==> src/rtl/adc_ctrl_pkg.sv <==
// adc_ctrl_pkg: FSM state type and default timing constants for the AD7822 controller
package adc_ctrl_pkg;
  typedef enum logic [2:0] {IDLE, CONV, WAIT_EOC, READ, DONE} state_e;
  localparam int SAMPLE_DIV_DEF  = 2500;
  localparam int CONVST_CYC_DEF  = 2;
  localparam int RD_CYC_DEF      = 3;
  localparam int EOC_TIMEOUT_DEF = 64;
endpackage

==> src/rtl/adc_ctrl_eoc_sync.sv <==
// eoc_sync: brings the asynchronous end-of-conversion strobe into clk and flags its falling edge
module eoc_sync (
  input  logic clk,
  input  logic reset_n,
  input  logic adc_eoc_n,
  output logic eoc_fall
);
  logic [2:0] sync_q;
  // two metastability stages then one history stage; all idle high
  always_ff @(posedge clk) begin
    if (!reset_n) sync_q <= 3'b111;
    else sync_q <= {sync_q[1:0], adc_eoc_n};
  end
  assign eoc_fall = sync_q[2] & ~sync_q[1];
endmodule

==> src/rtl/adc_ctrl.sv <==
// adc_ctrl: periodic AD7822 conversion sequencer with valid/ready sample output and sticky errors
module adc_ctrl
  import adc_ctrl_pkg::*;
#(
  parameter int SAMPLE_DIV  = SAMPLE_DIV_DEF,
  parameter int CONVST_CYC  = CONVST_CYC_DEF,
  parameter int RD_CYC      = RD_CYC_DEF,
  parameter int EOC_TIMEOUT = EOC_TIMEOUT_DEF
) (
  input  logic       clk,
  input  logic       reset_n,
  input  logic       sample_en,
  input  logic [7:0] adc_db,
  input  logic       adc_eoc_n,
  output logic       adc_convst_n,
  output logic       adc_cs_n,
  output logic       adc_rd_n,
  output logic [7:0] sample_data,
  output logic       sample_valid,
  input  logic       sample_ready,
  output logic       overrun,
  output logic       timeout_err,
  input  logic       err_clr
);
  localparam int CW = $clog2(SAMPLE_DIV + 1);
  localparam int TW = 16;
  state_e state_q, state_d;
  logic [CW-1:0] cnt_q;
  logic [TW-1:0] cyc_q, cyc_d;
  logic [7:0] rd_data_q, data_q;
  logic convst_n_q, cs_n_q, rd_n_q, valid_q, ovr_q, to_q;
  logic tick, eoc_fall, timeout;

  eoc_sync u_eoc_sync (
    .clk       (clk),
    .reset_n   (reset_n),
    .adc_eoc_n (adc_eoc_n),
    .eoc_fall  (eoc_fall)
  );

  assign tick    = cnt_q == CW'(SAMPLE_DIV - 1);
  assign timeout = state_q == WAIT_EOC && !eoc_fall && cyc_q == TW'(EOC_TIMEOUT - 1);

  // sequence IDLE -> CONV -> WAIT_EOC -> READ -> DONE; cyc_q counts cycles spent in the current state
  always_comb begin
    state_d = state_q;
    case (state_q)
      IDLE:     if (tick && sample_en) state_d = CONV;
      CONV:     if (cyc_q == TW'(CONVST_CYC - 1)) state_d = WAIT_EOC;
      WAIT_EOC: state_d = eoc_fall ? READ : timeout ? IDLE : WAIT_EOC;
      READ:     if (cyc_q == TW'(RD_CYC - 1)) state_d = DONE;
      default:  state_d = IDLE;
    endcase
    cyc_d = (state_d == state_q) ? cyc_q + TW'(1) : '0;
  end

  // strobes are registered from the next state so they line up exactly with CONV and READ
  always_ff @(posedge clk) begin
    if (!reset_n) begin
      state_q    <= IDLE;
      cnt_q      <= '0;
      cyc_q      <= '0;
      convst_n_q <= 1'b1;
      cs_n_q     <= 1'b1;
      rd_n_q     <= 1'b1;
      rd_data_q  <= '0;
      data_q     <= '0;
      valid_q    <= 1'b0;
      ovr_q      <= 1'b0;
      to_q       <= 1'b0;
    end else begin
      state_q    <= state_d;
      cnt_q      <= tick ? '0 : cnt_q + CW'(1);
      cyc_q      <= cyc_d;
      convst_n_q <= state_d != CONV;
      cs_n_q     <= state_d != READ;
      rd_n_q     <= state_d != READ;
      if (state_q == READ && state_d == DONE) rd_data_q <= adc_db;
      if (state_q == DONE) data_q <= rd_data_q;
      valid_q    <= state_q == DONE || (valid_q && !sample_ready);
      ovr_q      <= (state_q == DONE && valid_q && !sample_ready) || (ovr_q && !err_clr);
      to_q       <= timeout || (to_q && !err_clr);
    end
  end

  assign adc_convst_n = convst_n_q;
  assign adc_cs_n     = cs_n_q;
  assign adc_rd_n     = rd_n_q;
  assign sample_data  = data_q;
  assign sample_valid = valid_q;
  assign overrun      = ovr_q;
  assign timeout_err  = to_q;
endmodule

==> config.mk <==
export PLATFORM = ihp-sg13g2
export DESIGN_NAME = adc_ctrl
export DESIGN_NICKNAME = d
export VERILOG_FILES = /design/src/rtl/adc_ctrl_pkg.sv /design/src/rtl/adc_ctrl_eoc_sync.sv /design/src/rtl/adc_ctrl.sv
export SDC_FILE = /design/constraint.sdc
export NUM_CORES = 1
export LEC_CHECK = 0
export BUFFER_PORTS_ARGS = -buffer_cell sg13g2_buf_2
export CAP_MARGIN = 5
export CORE_MARGIN = 17
export CORE_UTILIZATION = 53
export CTS_CLUSTER_DIAMETER = 120
export DETAILED_ROUTE_END_ITERATION = 7
export PLACE_DENSITY = 0.78
export SYNTH_ARGS = -nofsm -noshare
export SYNTH_HDL_FRONTEND = slang
export SYNTH_HIERARCHICAL = 1
export SYNTH_SLANG_ARGS = --single-unit
export TNS_END_PERCENT = 10
==> constraint.sdc <==
create_clock -name clk -period 1.2 [get_ports clk]
set_input_delay 0.06 -clock clk [delete_from_list [all_inputs] [get_ports clk]]
set_output_delay 0.06 -clock clk [all_outputs]
set_load 0.01 [all_outputs]
==> impl_metrics.py, run 1 <==
metrics = {
    "status": {
        "status": "finished, violations left",
        "violations": "negative setup slack",
    },
    "sta": {
        "fin_hold_ws_ps": 45.35,
        "fin_skew_ps": 5.351,
        "setup_viol": 26,
        "fmax_mhz": 790.9,
        "timing.final.crit_share_pct": 105.4,
        "rsz0062_at_grt": "yes",
        "hold_violations": 0,
        "slew_violations": 0,
        "worst_pin_slew_ps": 220.9,
        "min_period_ps": 1264,
        "drv_fanout": 0,
        "max_slew_margin_pct": 91.19,
        "worst_slack_ps": -64.36,
    },
    "power": {
        "p_leak_nw": 191.7,
        "switching_share_pct": 13.95,
        "pwr-share-clk_pct": 20.0,
        "p_int_mw": 2.808,
        "power_frac_comb_pct": 3.9,
        "powerDensity_nw_per_um2": 531.9,
        "p_seq_share_pct": 76.1,
        "power_mw": 3.264,
        "switching_power_mw": 0.4553,
        "peakVddDrop_mv": 7.870,
    },
    "synthesis": {
        "yosysMostFrequentCell": "dfrbpq_1",
        "avgSynthCellArea_sq_um": 19.50,
        "ys_seq_area_share_pct": 55.06,
        "syn-cell-area_sq_um": 4893,
        "synth.distinct_cells": 34,
        "synth_common_cells": "dfrbpq_1, and2_1, nor2_1",
        "synth_top_area_share_pct": 55.06,
        "ys_ff_latch": 55,
        "ys_warn_count": 4,
        "synthTopCellsByArea": "dfrbpq_1, xnor2_1, and2_1, nor3_2, mux2_2",
        "synth_flop_cell": "dfrbpq_1",
        "syn_inst": 251,
        "yosysTopAreaCell": "dfrbpq_1",
    },
    "cells_and_area": {
        "final_util_pct": 70.81,
        "area_growth_pct": 25.40,
        "final_design_area_no_fill_sq_um": 6136,
        "layout-drive-gt1-share_pct": 20.05,
        "final_nets": 404,
        "antennaDiodeCount": 0,
    },
    "detailed_routing": {
        "first_pass_iters": 6,
        "finalWirelength_mm": 7.526,
        "wl_per_cell_um": 19.35,
        "ant_nets": 0,
        "viasPerCell": 5.290,
        "drt_iter0_drc": 112,
        "via_count": 2058,
        "drc": 0,
    },
    "clock_tree": {
        "h-tree-depth": 3,
        "clkSlewWorstSetupHoldPaths_ps": 50,
        "cts_sinks": 55,
        "cts_root_buf": "buf_4",
        "clk-insertion-delay-late_ps": 230,
        "cts_max_path_buffers": 2,
        "numCtsBuffers": 9,
        "cts_tree": "done",
    },
    "critical_path": {
        "worstPathCellList": "or4_2 -> nor4_2 -> nand3_1 -> buf_4 -> mux2_2 -> and2_1",
        "critPathRequiredTime_ps": 1310,
        "crit_family": "simple AND/OR/NAND/NOR gates",
        "path_buf_inv": 1,
        "slowest_delay_ps": 290,
        "start_kind": "flip-flop",
        "worst_setup_path_end_kind": "flip-flop",
        "cpMaxStageDelayCell": "or4_2",
        "worstSetupPathType": "flip-flop to flip-flop",
        "critPathMaxFanout": 8,
        "critPathArrivalTime_ps": 1380,
    },
    "floorplan": {
        "row_count": 24,
        "ioPinCount": 28,
        "core_sq_um": 8666,
        "tap_cells": 0,
        "start_util_pct": 56.47,
        "die_w_um": 130.1,
        "dieArea_sq_um": 16920,
        "die_h_um": 130.1,
    },
    "grt": {
        "grt_usage_pct": 6.280,
        "grt_max_degree": 9,
        "grt_antenna_before_repair": 0,
        "grt_pass1_vias": 2154,
        "gr-total-overflow": 0,
        "grt_pass1_wl_mm": 12.23,
    },
    "place": {
        "placed_area_sq_um": 5804,
        "port-buffer-count": 27,
        "dp_hpwl_mm": 5.619,
        "post-place-ws_ps": -104.1,
        "globalplace.congestion": 0.4883,
    },
    "min_path": {
        "hold_path.class": "input port to flip-flop",
    },
    "run": {
        "drv_cap": 0,
    },
}
==> final cells by class <==
class	count	area [sq um]
clock inverters	1	5.443
tie cells	55	399.2
inverters	10	54.43
multi-input cells	175	2048
fillers	394	2529
clock buffers	9	130.6
flip-flops and latches	55	2696
repair buffers	84	802.0
==> through the flow <==
| stage | std cells | TNS (ps) |
|---|---|---|
| 6_report | 389 | -1268 |
| 5_1_grt | 389 | -3350 |
| 4_1_cts | 384 | -918.8 |
| 3_5_place_dp | 369 | -1874 |
| 3_3_place_gp | 369 | -1019 |
| 2_1_floorplan | 304 | -382.2 |
==> worst paths after layout <==
path / slack (ps) / endpoint / startpoint / depth (start not counted)
min reg2reg: 270 / u_eoc_sync/sync_q[1]$_SDFF_PN1_ / u_eoc_sync/sync_q[0]$_SDFF_PN1_ / 1
min: 50 / sample_data[7]$_SDFFE_PN0P_ / reset_n / 2
max reg2reg: -60 / rd_data_q[1]$_SDFFE_PN0P_ / cyc_q[6]$_SDFF_PN0_ / 6
max: -60 / rd_data_q[1]$_SDFFE_PN0P_ / cyc_q[6]$_SDFF_PN0_ / 6
==> routing by layer <==
layer / wire (um) / global-route usage, %
Metal2: 4052 / 16.27
Metal3: 3389 / 9.690
Metal4: 83 / 0
Metal5: 0 / 0
==> timing repair <==
action / CTS / global route
hold buffers: 1 / 0
endpoints found under the hold margin: 1 / 0
setup buffers: 4 / 5
gates resized for setup: 4 / 9
pin swaps: 10 / 8
setup endpoints to repair: 25 / 36
==> state kept, by name (all words and copies together), names as in the netlist <==
name               cells
adc_convst_n           1
adc_rd_n               1
cnt_q                 12
cyc_q                 16
overrun                1
rd_data_q              8
sample_data            8
sample_valid           1
state_q                3
timeout_err            1
u_eoc_sync/sync_q      3
==> cell families after synthesis <==
logic type             synth area share (%)
other                                0.2966
flip-flops                            55.06
multiplexers                          6.229
AND/OR/NAND/NOR                       25.66
buffers and inverters                 3.893
XOR/XNOR                              7.416
AO/OA/AOI/OAI                         1.445
==> placed cells by master, fill, tap and decap left out, types with 3 or more instances in the layout <==
master    netlist  routed
buf_8           1       5
xor2_1         11      11
mux2_1          8       8
nor3_1         13      10
and4_1          3       3
inv_1          10      11
buf_1           4      45
dfrbpq_1       55      54
xnor2_1        14      14
and2_1         22      22
buf_4           2      10
tiehi           2      55
nor2_1         20      20
nor3_2         10      13
nand2b_1        6       6
buf_2           1      31
nor4_1          6       4
nand2_1        13      13
nand3_1        15      15
or2_1           3       3
nor4_2          2       4
mux2_2          8       8
nand4_1         7       7
==> power by group through the flow <==
| stage | Sequential, mW | Combinational, mW | Clock [mW] |
|---|---|---|---|
| 2_1_floorplan | 2.51 | 0.0656 | 0 |
| 3_3_place_gp | 2.52 | 0.104 | 0 |
| 3_5_place_dp | 2.52 | 0.105 | 0 |
| 4_1_cts | 2.48 | 0.112 | 0.670 |
| 5_1_grt | 2.48 | 0.142 | 0.725 |
| 6_report | 2.48 | 0.128 | 0.654 |
Note: power is estimated with default switching activity, not from simulation.
==> inputs of run 2 (changes only) <==
Settings changed: CORE_ASPECT_RATIO from default to 1.4.
==> impl_metrics.py, run 2 (synthesis results as in run 1) <==
metrics = {
    "cells_and_area": {
        "final_nets": 403,
        "largest_reg_flops": 16,
        "antennaDiodeCount": 0,
        "final_common_cell": "tiehi",
        "regMostFlops": "cyc_q",
        "instances_no_fill": 388,
        "final_design_area_no_fill_sq_um": 6071,
        "top_regs": "cyc_q (16), cnt_q (12)",
        "area_growth_pct": 24.06,
        "layout-drive-gt1-share_pct": 19.59,
        "final_cell_mix": "tiehi, dfrbpq_1, buf_1, buf_2, and2_1",
    },
    "sta": {
        "worst_slack_ps": -113.6,
        "drv_fanout": 0,
        "timing.final.crit_share_pct": 109.5,
        "slew_violations": 0,
        "setup_viol": 25,
        "min_period_ps": 1314,
        "hold_violations": 0,
        "worst_pin_slew_ps": 267.6,
        "fin_skew_ps": 5.316,
        "final.setup.tns_ps": -2391,
        "rsz0062_at_grt": "yes",
        "fmax_mhz": 761.3,
        "max_slew_margin_pct": 89.33,
    },
    "place": {
        "port-buffer-count": 27,
        "placed_area_sq_um": 5793,
        "post-place-ws_ps": -104.6,
        "place_inst": 370,
        "globalplace.congestion": 0.5034,
        "dp_hpwl_mm": 5.857,
    },
    "clock_tree": {
        "cts_max_path_buffers": 2,
        "cts_root_buf": "buf_4",
        "clkSlewWorstSetupHoldPaths_ps": 50,
        "cts_sinks": 55,
        "clk-insertion-delay-late_ps": 230,
        "numCtsBuffers": 9,
        "h-tree-depth": 3,
        "cts_tree": "done",
    },
    "floorplan": {
        "start_util_pct": 55.36,
        "ioPinCount": 28,
        "tap_cells": 0,
        "die_w_um": 115.2,
        "row_count": 29,
        "dieArea_sq_um": 17020,
        "core_sq_um": 8840,
        "die_h_um": 147.7,
    },
    "critical_path": {
        "critPathArrivalTime_ps": 1430,
        "slowest_delay_ps": 270,
        "critPathMaxFanout": 8,
        "critPathRequiredTime_ps": 1310,
        "r2r_setup_slack_ps": -110,
        "worst_setup_path_end_kind": "flip-flop",
        "start_kind": "flip-flop",
        "worstSetupPathType": "flip-flop to flip-flop",
        "cpMaxStageDelayCell": "or4_1",
        "worstPathCellList": "or4_1 -> nor4_2 -> nand3_1 -> buf_4 -> mux2_2 -> and2_1",
    },
    "power": {
        "powerDensity_nw_per_um2": 533.2,
        "peakVddDrop_mv": 4.283,
        "pwr-share-clk_pct": 19.9,
        "switching_share_pct": 13.54,
        "p_int_mw": 2.799,
        "p_leak_nw": 207.7,
        "switching_power_mw": 0.4383,
        "power_frac_comb_pct": 3.5,
        "p_seq_share_pct": 76.6,
    },
    "grt": {
        "grt_usage_pct": 6.375,
        "grt_pass1_vias": 2050,
        "grt_antenna_before_repair": 0,
        "grt_pass1_wl_mm": 12.26,
        "gr-total-overflow": 0,
        "grt_max_degree": 9,
    },
    "detailed_routing": {
        "via_count": 2013,
        "drt_iter0_drc": 85,
        "drc": 0,
        "ant_nets": 0,
        "viasPerCell": 5.188,
        "wl_per_cell_um": 19.18,
        "finalWirelength_mm": 7.442,
        "first_pass_iters": 4,
    },
    "status": {
        "violations": "negative setup slack",
        "status": "finished, violations left",
    },
    "run": {
        "drv_cap": 0,
    },
    "min_path": {
        "hold_path.class": "input port to flip-flop",
    },
}
## run 2: changes by cell type in the layout (fill, tap and decap cells not counted)
cell / previous run / this run
dfrbpq_2: 1 / 2
dlygate4sd3_1: 1 / 3
buf_16: 1 / 0
buf_2: 31 / 33
buf_4: 10 / 11
buf_8: 5 / 3
buf_1: 45 / 42
dfrbpq_1: 54 / 53
nor3_1: 10 / 11
a21oi_2: 2 / 0
nor3_2: 13 / 12
a21oi_1: 2 / 4
## run 2: worst paths after layout
check                                  start                         endpoint  cells past startpoint
max reg2reg             cyc_q[10]$_SDFF_PN0_        rd_data_q[0]$_SDFFE_PN0P_                      6
max                     cyc_q[10]$_SDFF_PN0_        rd_data_q[0]$_SDFFE_PN0P_                      6
min reg2reg  u_eoc_sync/sync_q[0]$_SDFF_PN1_  u_eoc_sync/sync_q[1]$_SDFF_PN1_                      1
min                             sample_ready          sample_valid$_SDFF_PN0_                      3
## run 2: cell type report
| cell class | instances | area [sq um] |
|---|---|---|
| fill | 413 | 2769 |
| sequential | 55 | 2698 |
| multi-input combinational | 175 | 2030 |
| timing repair buffer | 83 | 753.0 |
| tie | 55 | 399.2 |
| clock buffer | 9 | 130.6 |
| inverter | 10 | 54.43 |
| clock inverter | 1 | 5.443 |
## run 2: what timing repair did
action	4_1_cts	5_1_grt
hold buffers	1	2
resized for setup	2	6
endpoints found under the hold margin	1	2
pin swaps	14	5
setup buffers	5	0
endpoints found under the setup margin	24	28
## run 2: through the flow
step                hold WS, ps  utilization [%]  power [mW]
finish                    43.31            68.68       3.237
detailed placement        227.1            65.54       2.615
CTS                       9.678            67.96       3.261
global route              27.27            68.68       3.343
global placement          225.0            65.54       2.614
floorplan                 133.3                -       2.580
## run 2: routing by layer
metal   vias up  routed length (um)  track usage [%]
Metal1     1120                   -                -
Metal2      846                4509            18.65
Metal3       45                2674            8.328
Metal4        2                 234          0.08530
Metal5        -                  24                0
## run 2: worst max-delay path, delay by kind of cell (launching register included)
kind / cells / cell delay (ps)
and+or+nand+nor: 4 / 700
DFF: 1 / 190
buffers and inverters: 1 / 150
muxes: 1 / 160
## run 2: power by group through the flow
stage | registers, mW | logic [mW] | clock network [mW]
6_report | 2.48 | 0.113 | 0.643
5_1_grt | 2.48 | 0.127 | 0.739
4_1_cts | 2.48 | 0.105 | 0.678
3_5_place_dp | 2.51 | 0.100 | 0
3_3_place_gp | 2.51 | 0.0993 | 0
2_1_floorplan | 2.51 | 0.0656 | 0
==> inputs of run 3 (changes only) <==
Settings changed: CORE_UTILIZATION 53 to 40, PLACE_DENSITY 0.78 to default.
Clock period 1.2 ns to 1.1 ns, I/O delays scaled along.
==> impl_metrics.py, run 3 (synthesis results as in run 1) <==
metrics = {
    "sta": {
        "fin_hold_ws_ps": 39.84,
        "worst_pin_slew_ps": 244.7,
        "slew_violations": 0,
        "setup_viol": 27,
        "rsz0062_at_grt": "yes",
        "drv_fanout": 0,
        "max_slew_margin_pct": 90.24,
        "min_period_ps": 1321,
        "timing.final.crit_share_pct": 120.1,
        "worst_slack_ps": -220.9,
        "hold_violations": 0,
        "fin_skew_ps": 1.989,
        "fmax_mhz": 757.0,
    },
    "status": {
        "violations": "negative setup slack",
        "status": "finished, violations left",
    },
    "floorplan": {
        "dieArea_sq_um": 21020,
        "die_w_um": 127.5,
        "ioPinCount": 28,
        "row_count": 34,
        "start_util_pct": 40.89,
        "tap_cells": 0,
        "core_sq_um": 11970,
        "die_h_um": 164.9,
    },
    "clock_tree": {
        "clkSlewWorstSetupHoldPaths_ps": 50,
        "cts_max_path_buffers": 2,
        "cts_sinks": 55,
        "cts_tree": "done",
        "numCtsBuffers": 9,
        "h-tree-depth": 3,
        "clk-insertion-delay-late_ps": 240,
        "cts_root_buf": "buf_4",
    },
    "detailed_routing": {
        "wl_per_cell_um": 19.42,
        "first_pass_iters": 4,
        "viasPerCell": 5.040,
        "via_count": 2006,
        "drt_iter0_drc": 38,
        "ant_nets": 0,
        "finalWirelength_mm": 7.730,
        "drc": 0,
    },
    "power": {
        "p_int_mw": 3.054,
        "p_leak_nw": 390.8,
        "switching_share_pct": 13.58,
        "p_seq_share_pct": 76.6,
        "power_frac_comb_pct": 3.6,
        "pwr-share-clk_pct": 19.9,
        "power_mw": 3.535,
        "switching_power_mw": 0.4801,
        "peakVddDrop_mv": 8.071,
        "powerDensity_nw_per_um2": 573.0,
    },
    "critical_path": {
        "worstSetupPathType": "flip-flop to flip-flop",
        "worst_setup_path_end_kind": "flip-flop",
        "start_kind": "flip-flop",
        "critPathMaxFanout": 7,
        "critPathRequiredTime_ps": 1230,
        "critPathArrivalTime_ps": 1450,
    },
    "cells_and_area": {
        "largest_reg_flops": 16,
        "final_design_area_no_fill_sq_um": 6169,
        "area_growth_pct": 26.07,
        "fill_cells": 692,
        "multi_input_area_sq_um": 2023,
        "layout-drive-gt1-share_pct": 19.35,
        "top_regs": "cyc_q (16), cnt_q (12)",
        "antennaDiodeCount": 0,
        "final_common_cell": "tiehi",
        "final_cell_mix": "tiehi, dfrbpq_1, buf_1, buf_2, and2_1",
        "regArea_sq_um": 2696,
        "regMostFlops": "cyc_q",
        "final_nets": 413,
    },
    "run": {
        "drv_cap": 0,
    },
    "place": {
        "placed_area_sq_um": 5962,
        "dp_hpwl_mm": 6.242,
        "port-buffer-count": 27,
        "globalplace.congestion": 0.4435,
    },
    "grt": {
        "grt_usage_pct": 5.516,
        "grt_pass1_vias": 2199,
        "gr-total-overflow": 0,
        "grt_pass1_wl_mm": 12.74,
        "grt_antenna_before_repair": 0,
        "grt_max_degree": 9,
    },
    "min_path": {
        "hold_path.class": "input port to flip-flop",
    },
}
==> run 3: cell count changes in the layout (fill, tap and decap cells not counted), moves of 2 or more <==
cell / delta
buf_1: +10
buf_2: -2
buf_8: +3
dlygate4sd3_1: -2
==> run 3: per-stage QoR <==
step                      utilization, %  TNS, ps  setup slack, ps  instances
final                              51.55    -5170           -220.9        398
after global routing               51.55    -7310           -301.1        398
after CTS                          51.17    -4883           -227.1        397
after detailed placement           49.82    -4642           -221.2        385
after global placement             49.82    -4225           -200.2        385
after floorplan                        -    -2335           -139.6        304
==> run 3: cell type report <==
cell class              instances  area share [%]
inverters                      10          0.8824
multi-input cells             175           32.79
clock buffers                   9           2.118
clock inverters                 1         0.08824
repair buffers                 93           13.94
flip-flops and latches         55           43.71
tie cells                      55           6.471
==> run 3: what timing repair did <==
item,4_1_cts,5_1_grt
hold buffers,1,0
gates resized for setup,1,7
hold endpoints to repair,1,0
setup buffers,1,1
setup endpoints to repair,27,39
pin swaps,2,6
==> run 3: worst max-delay path: stages (launching register included) <==
cell	delay, ps
dfrbpq_1	180
or4_1	270
buf_1	100
nor3_2	100
nand2_1	90
a221oi_1	180
buf_4	160
buf_8	90
nor3_1	40
==> run 3: routing by layer <==
layer / global-route usage [%] / routed length [um] / up-vias
Metal4: 0 / 176 / 0
Metal2: 14.59 / 4418 / 838
Metal1: - / - / 1148
Metal5: 0 / 0 / -
Metal3: 8.210 / 3134 / 20
==> run 3: path summary, 6_finish.rpt <==
check / startpoint / end / slack, ps / depth (start not counted)
max: cyc_q[10]$_SDFF_PN0_ / cyc_q[3]$_SDFF_PN0_ / -220 / 8
min: sample_ready / sample_valid$_SDFF_PN0_ / 40 / 3
max reg2reg: cyc_q[10]$_SDFF_PN0_ / cyc_q[3]$_SDFF_PN0_ / -220 / 8
min reg2reg: u_eoc_sync/sync_q[0]$_SDFF_PN1_ / u_eoc_sync/sync_q[1]$_SDFF_PN1_ / 270 / 1
==> run 3: power groups by stage <==
stage                     Sequential (mW)  Clock (mW)  Combinational (mW)
after detailed placement             2.74           0               0.120
after global routing                 2.70       0.819               0.144
after global placement               2.74           0               0.119
final                                2.71       0.703               0.126
after CTS                            2.70       0.744               0.122
after floorplan                      2.74           0              0.0715
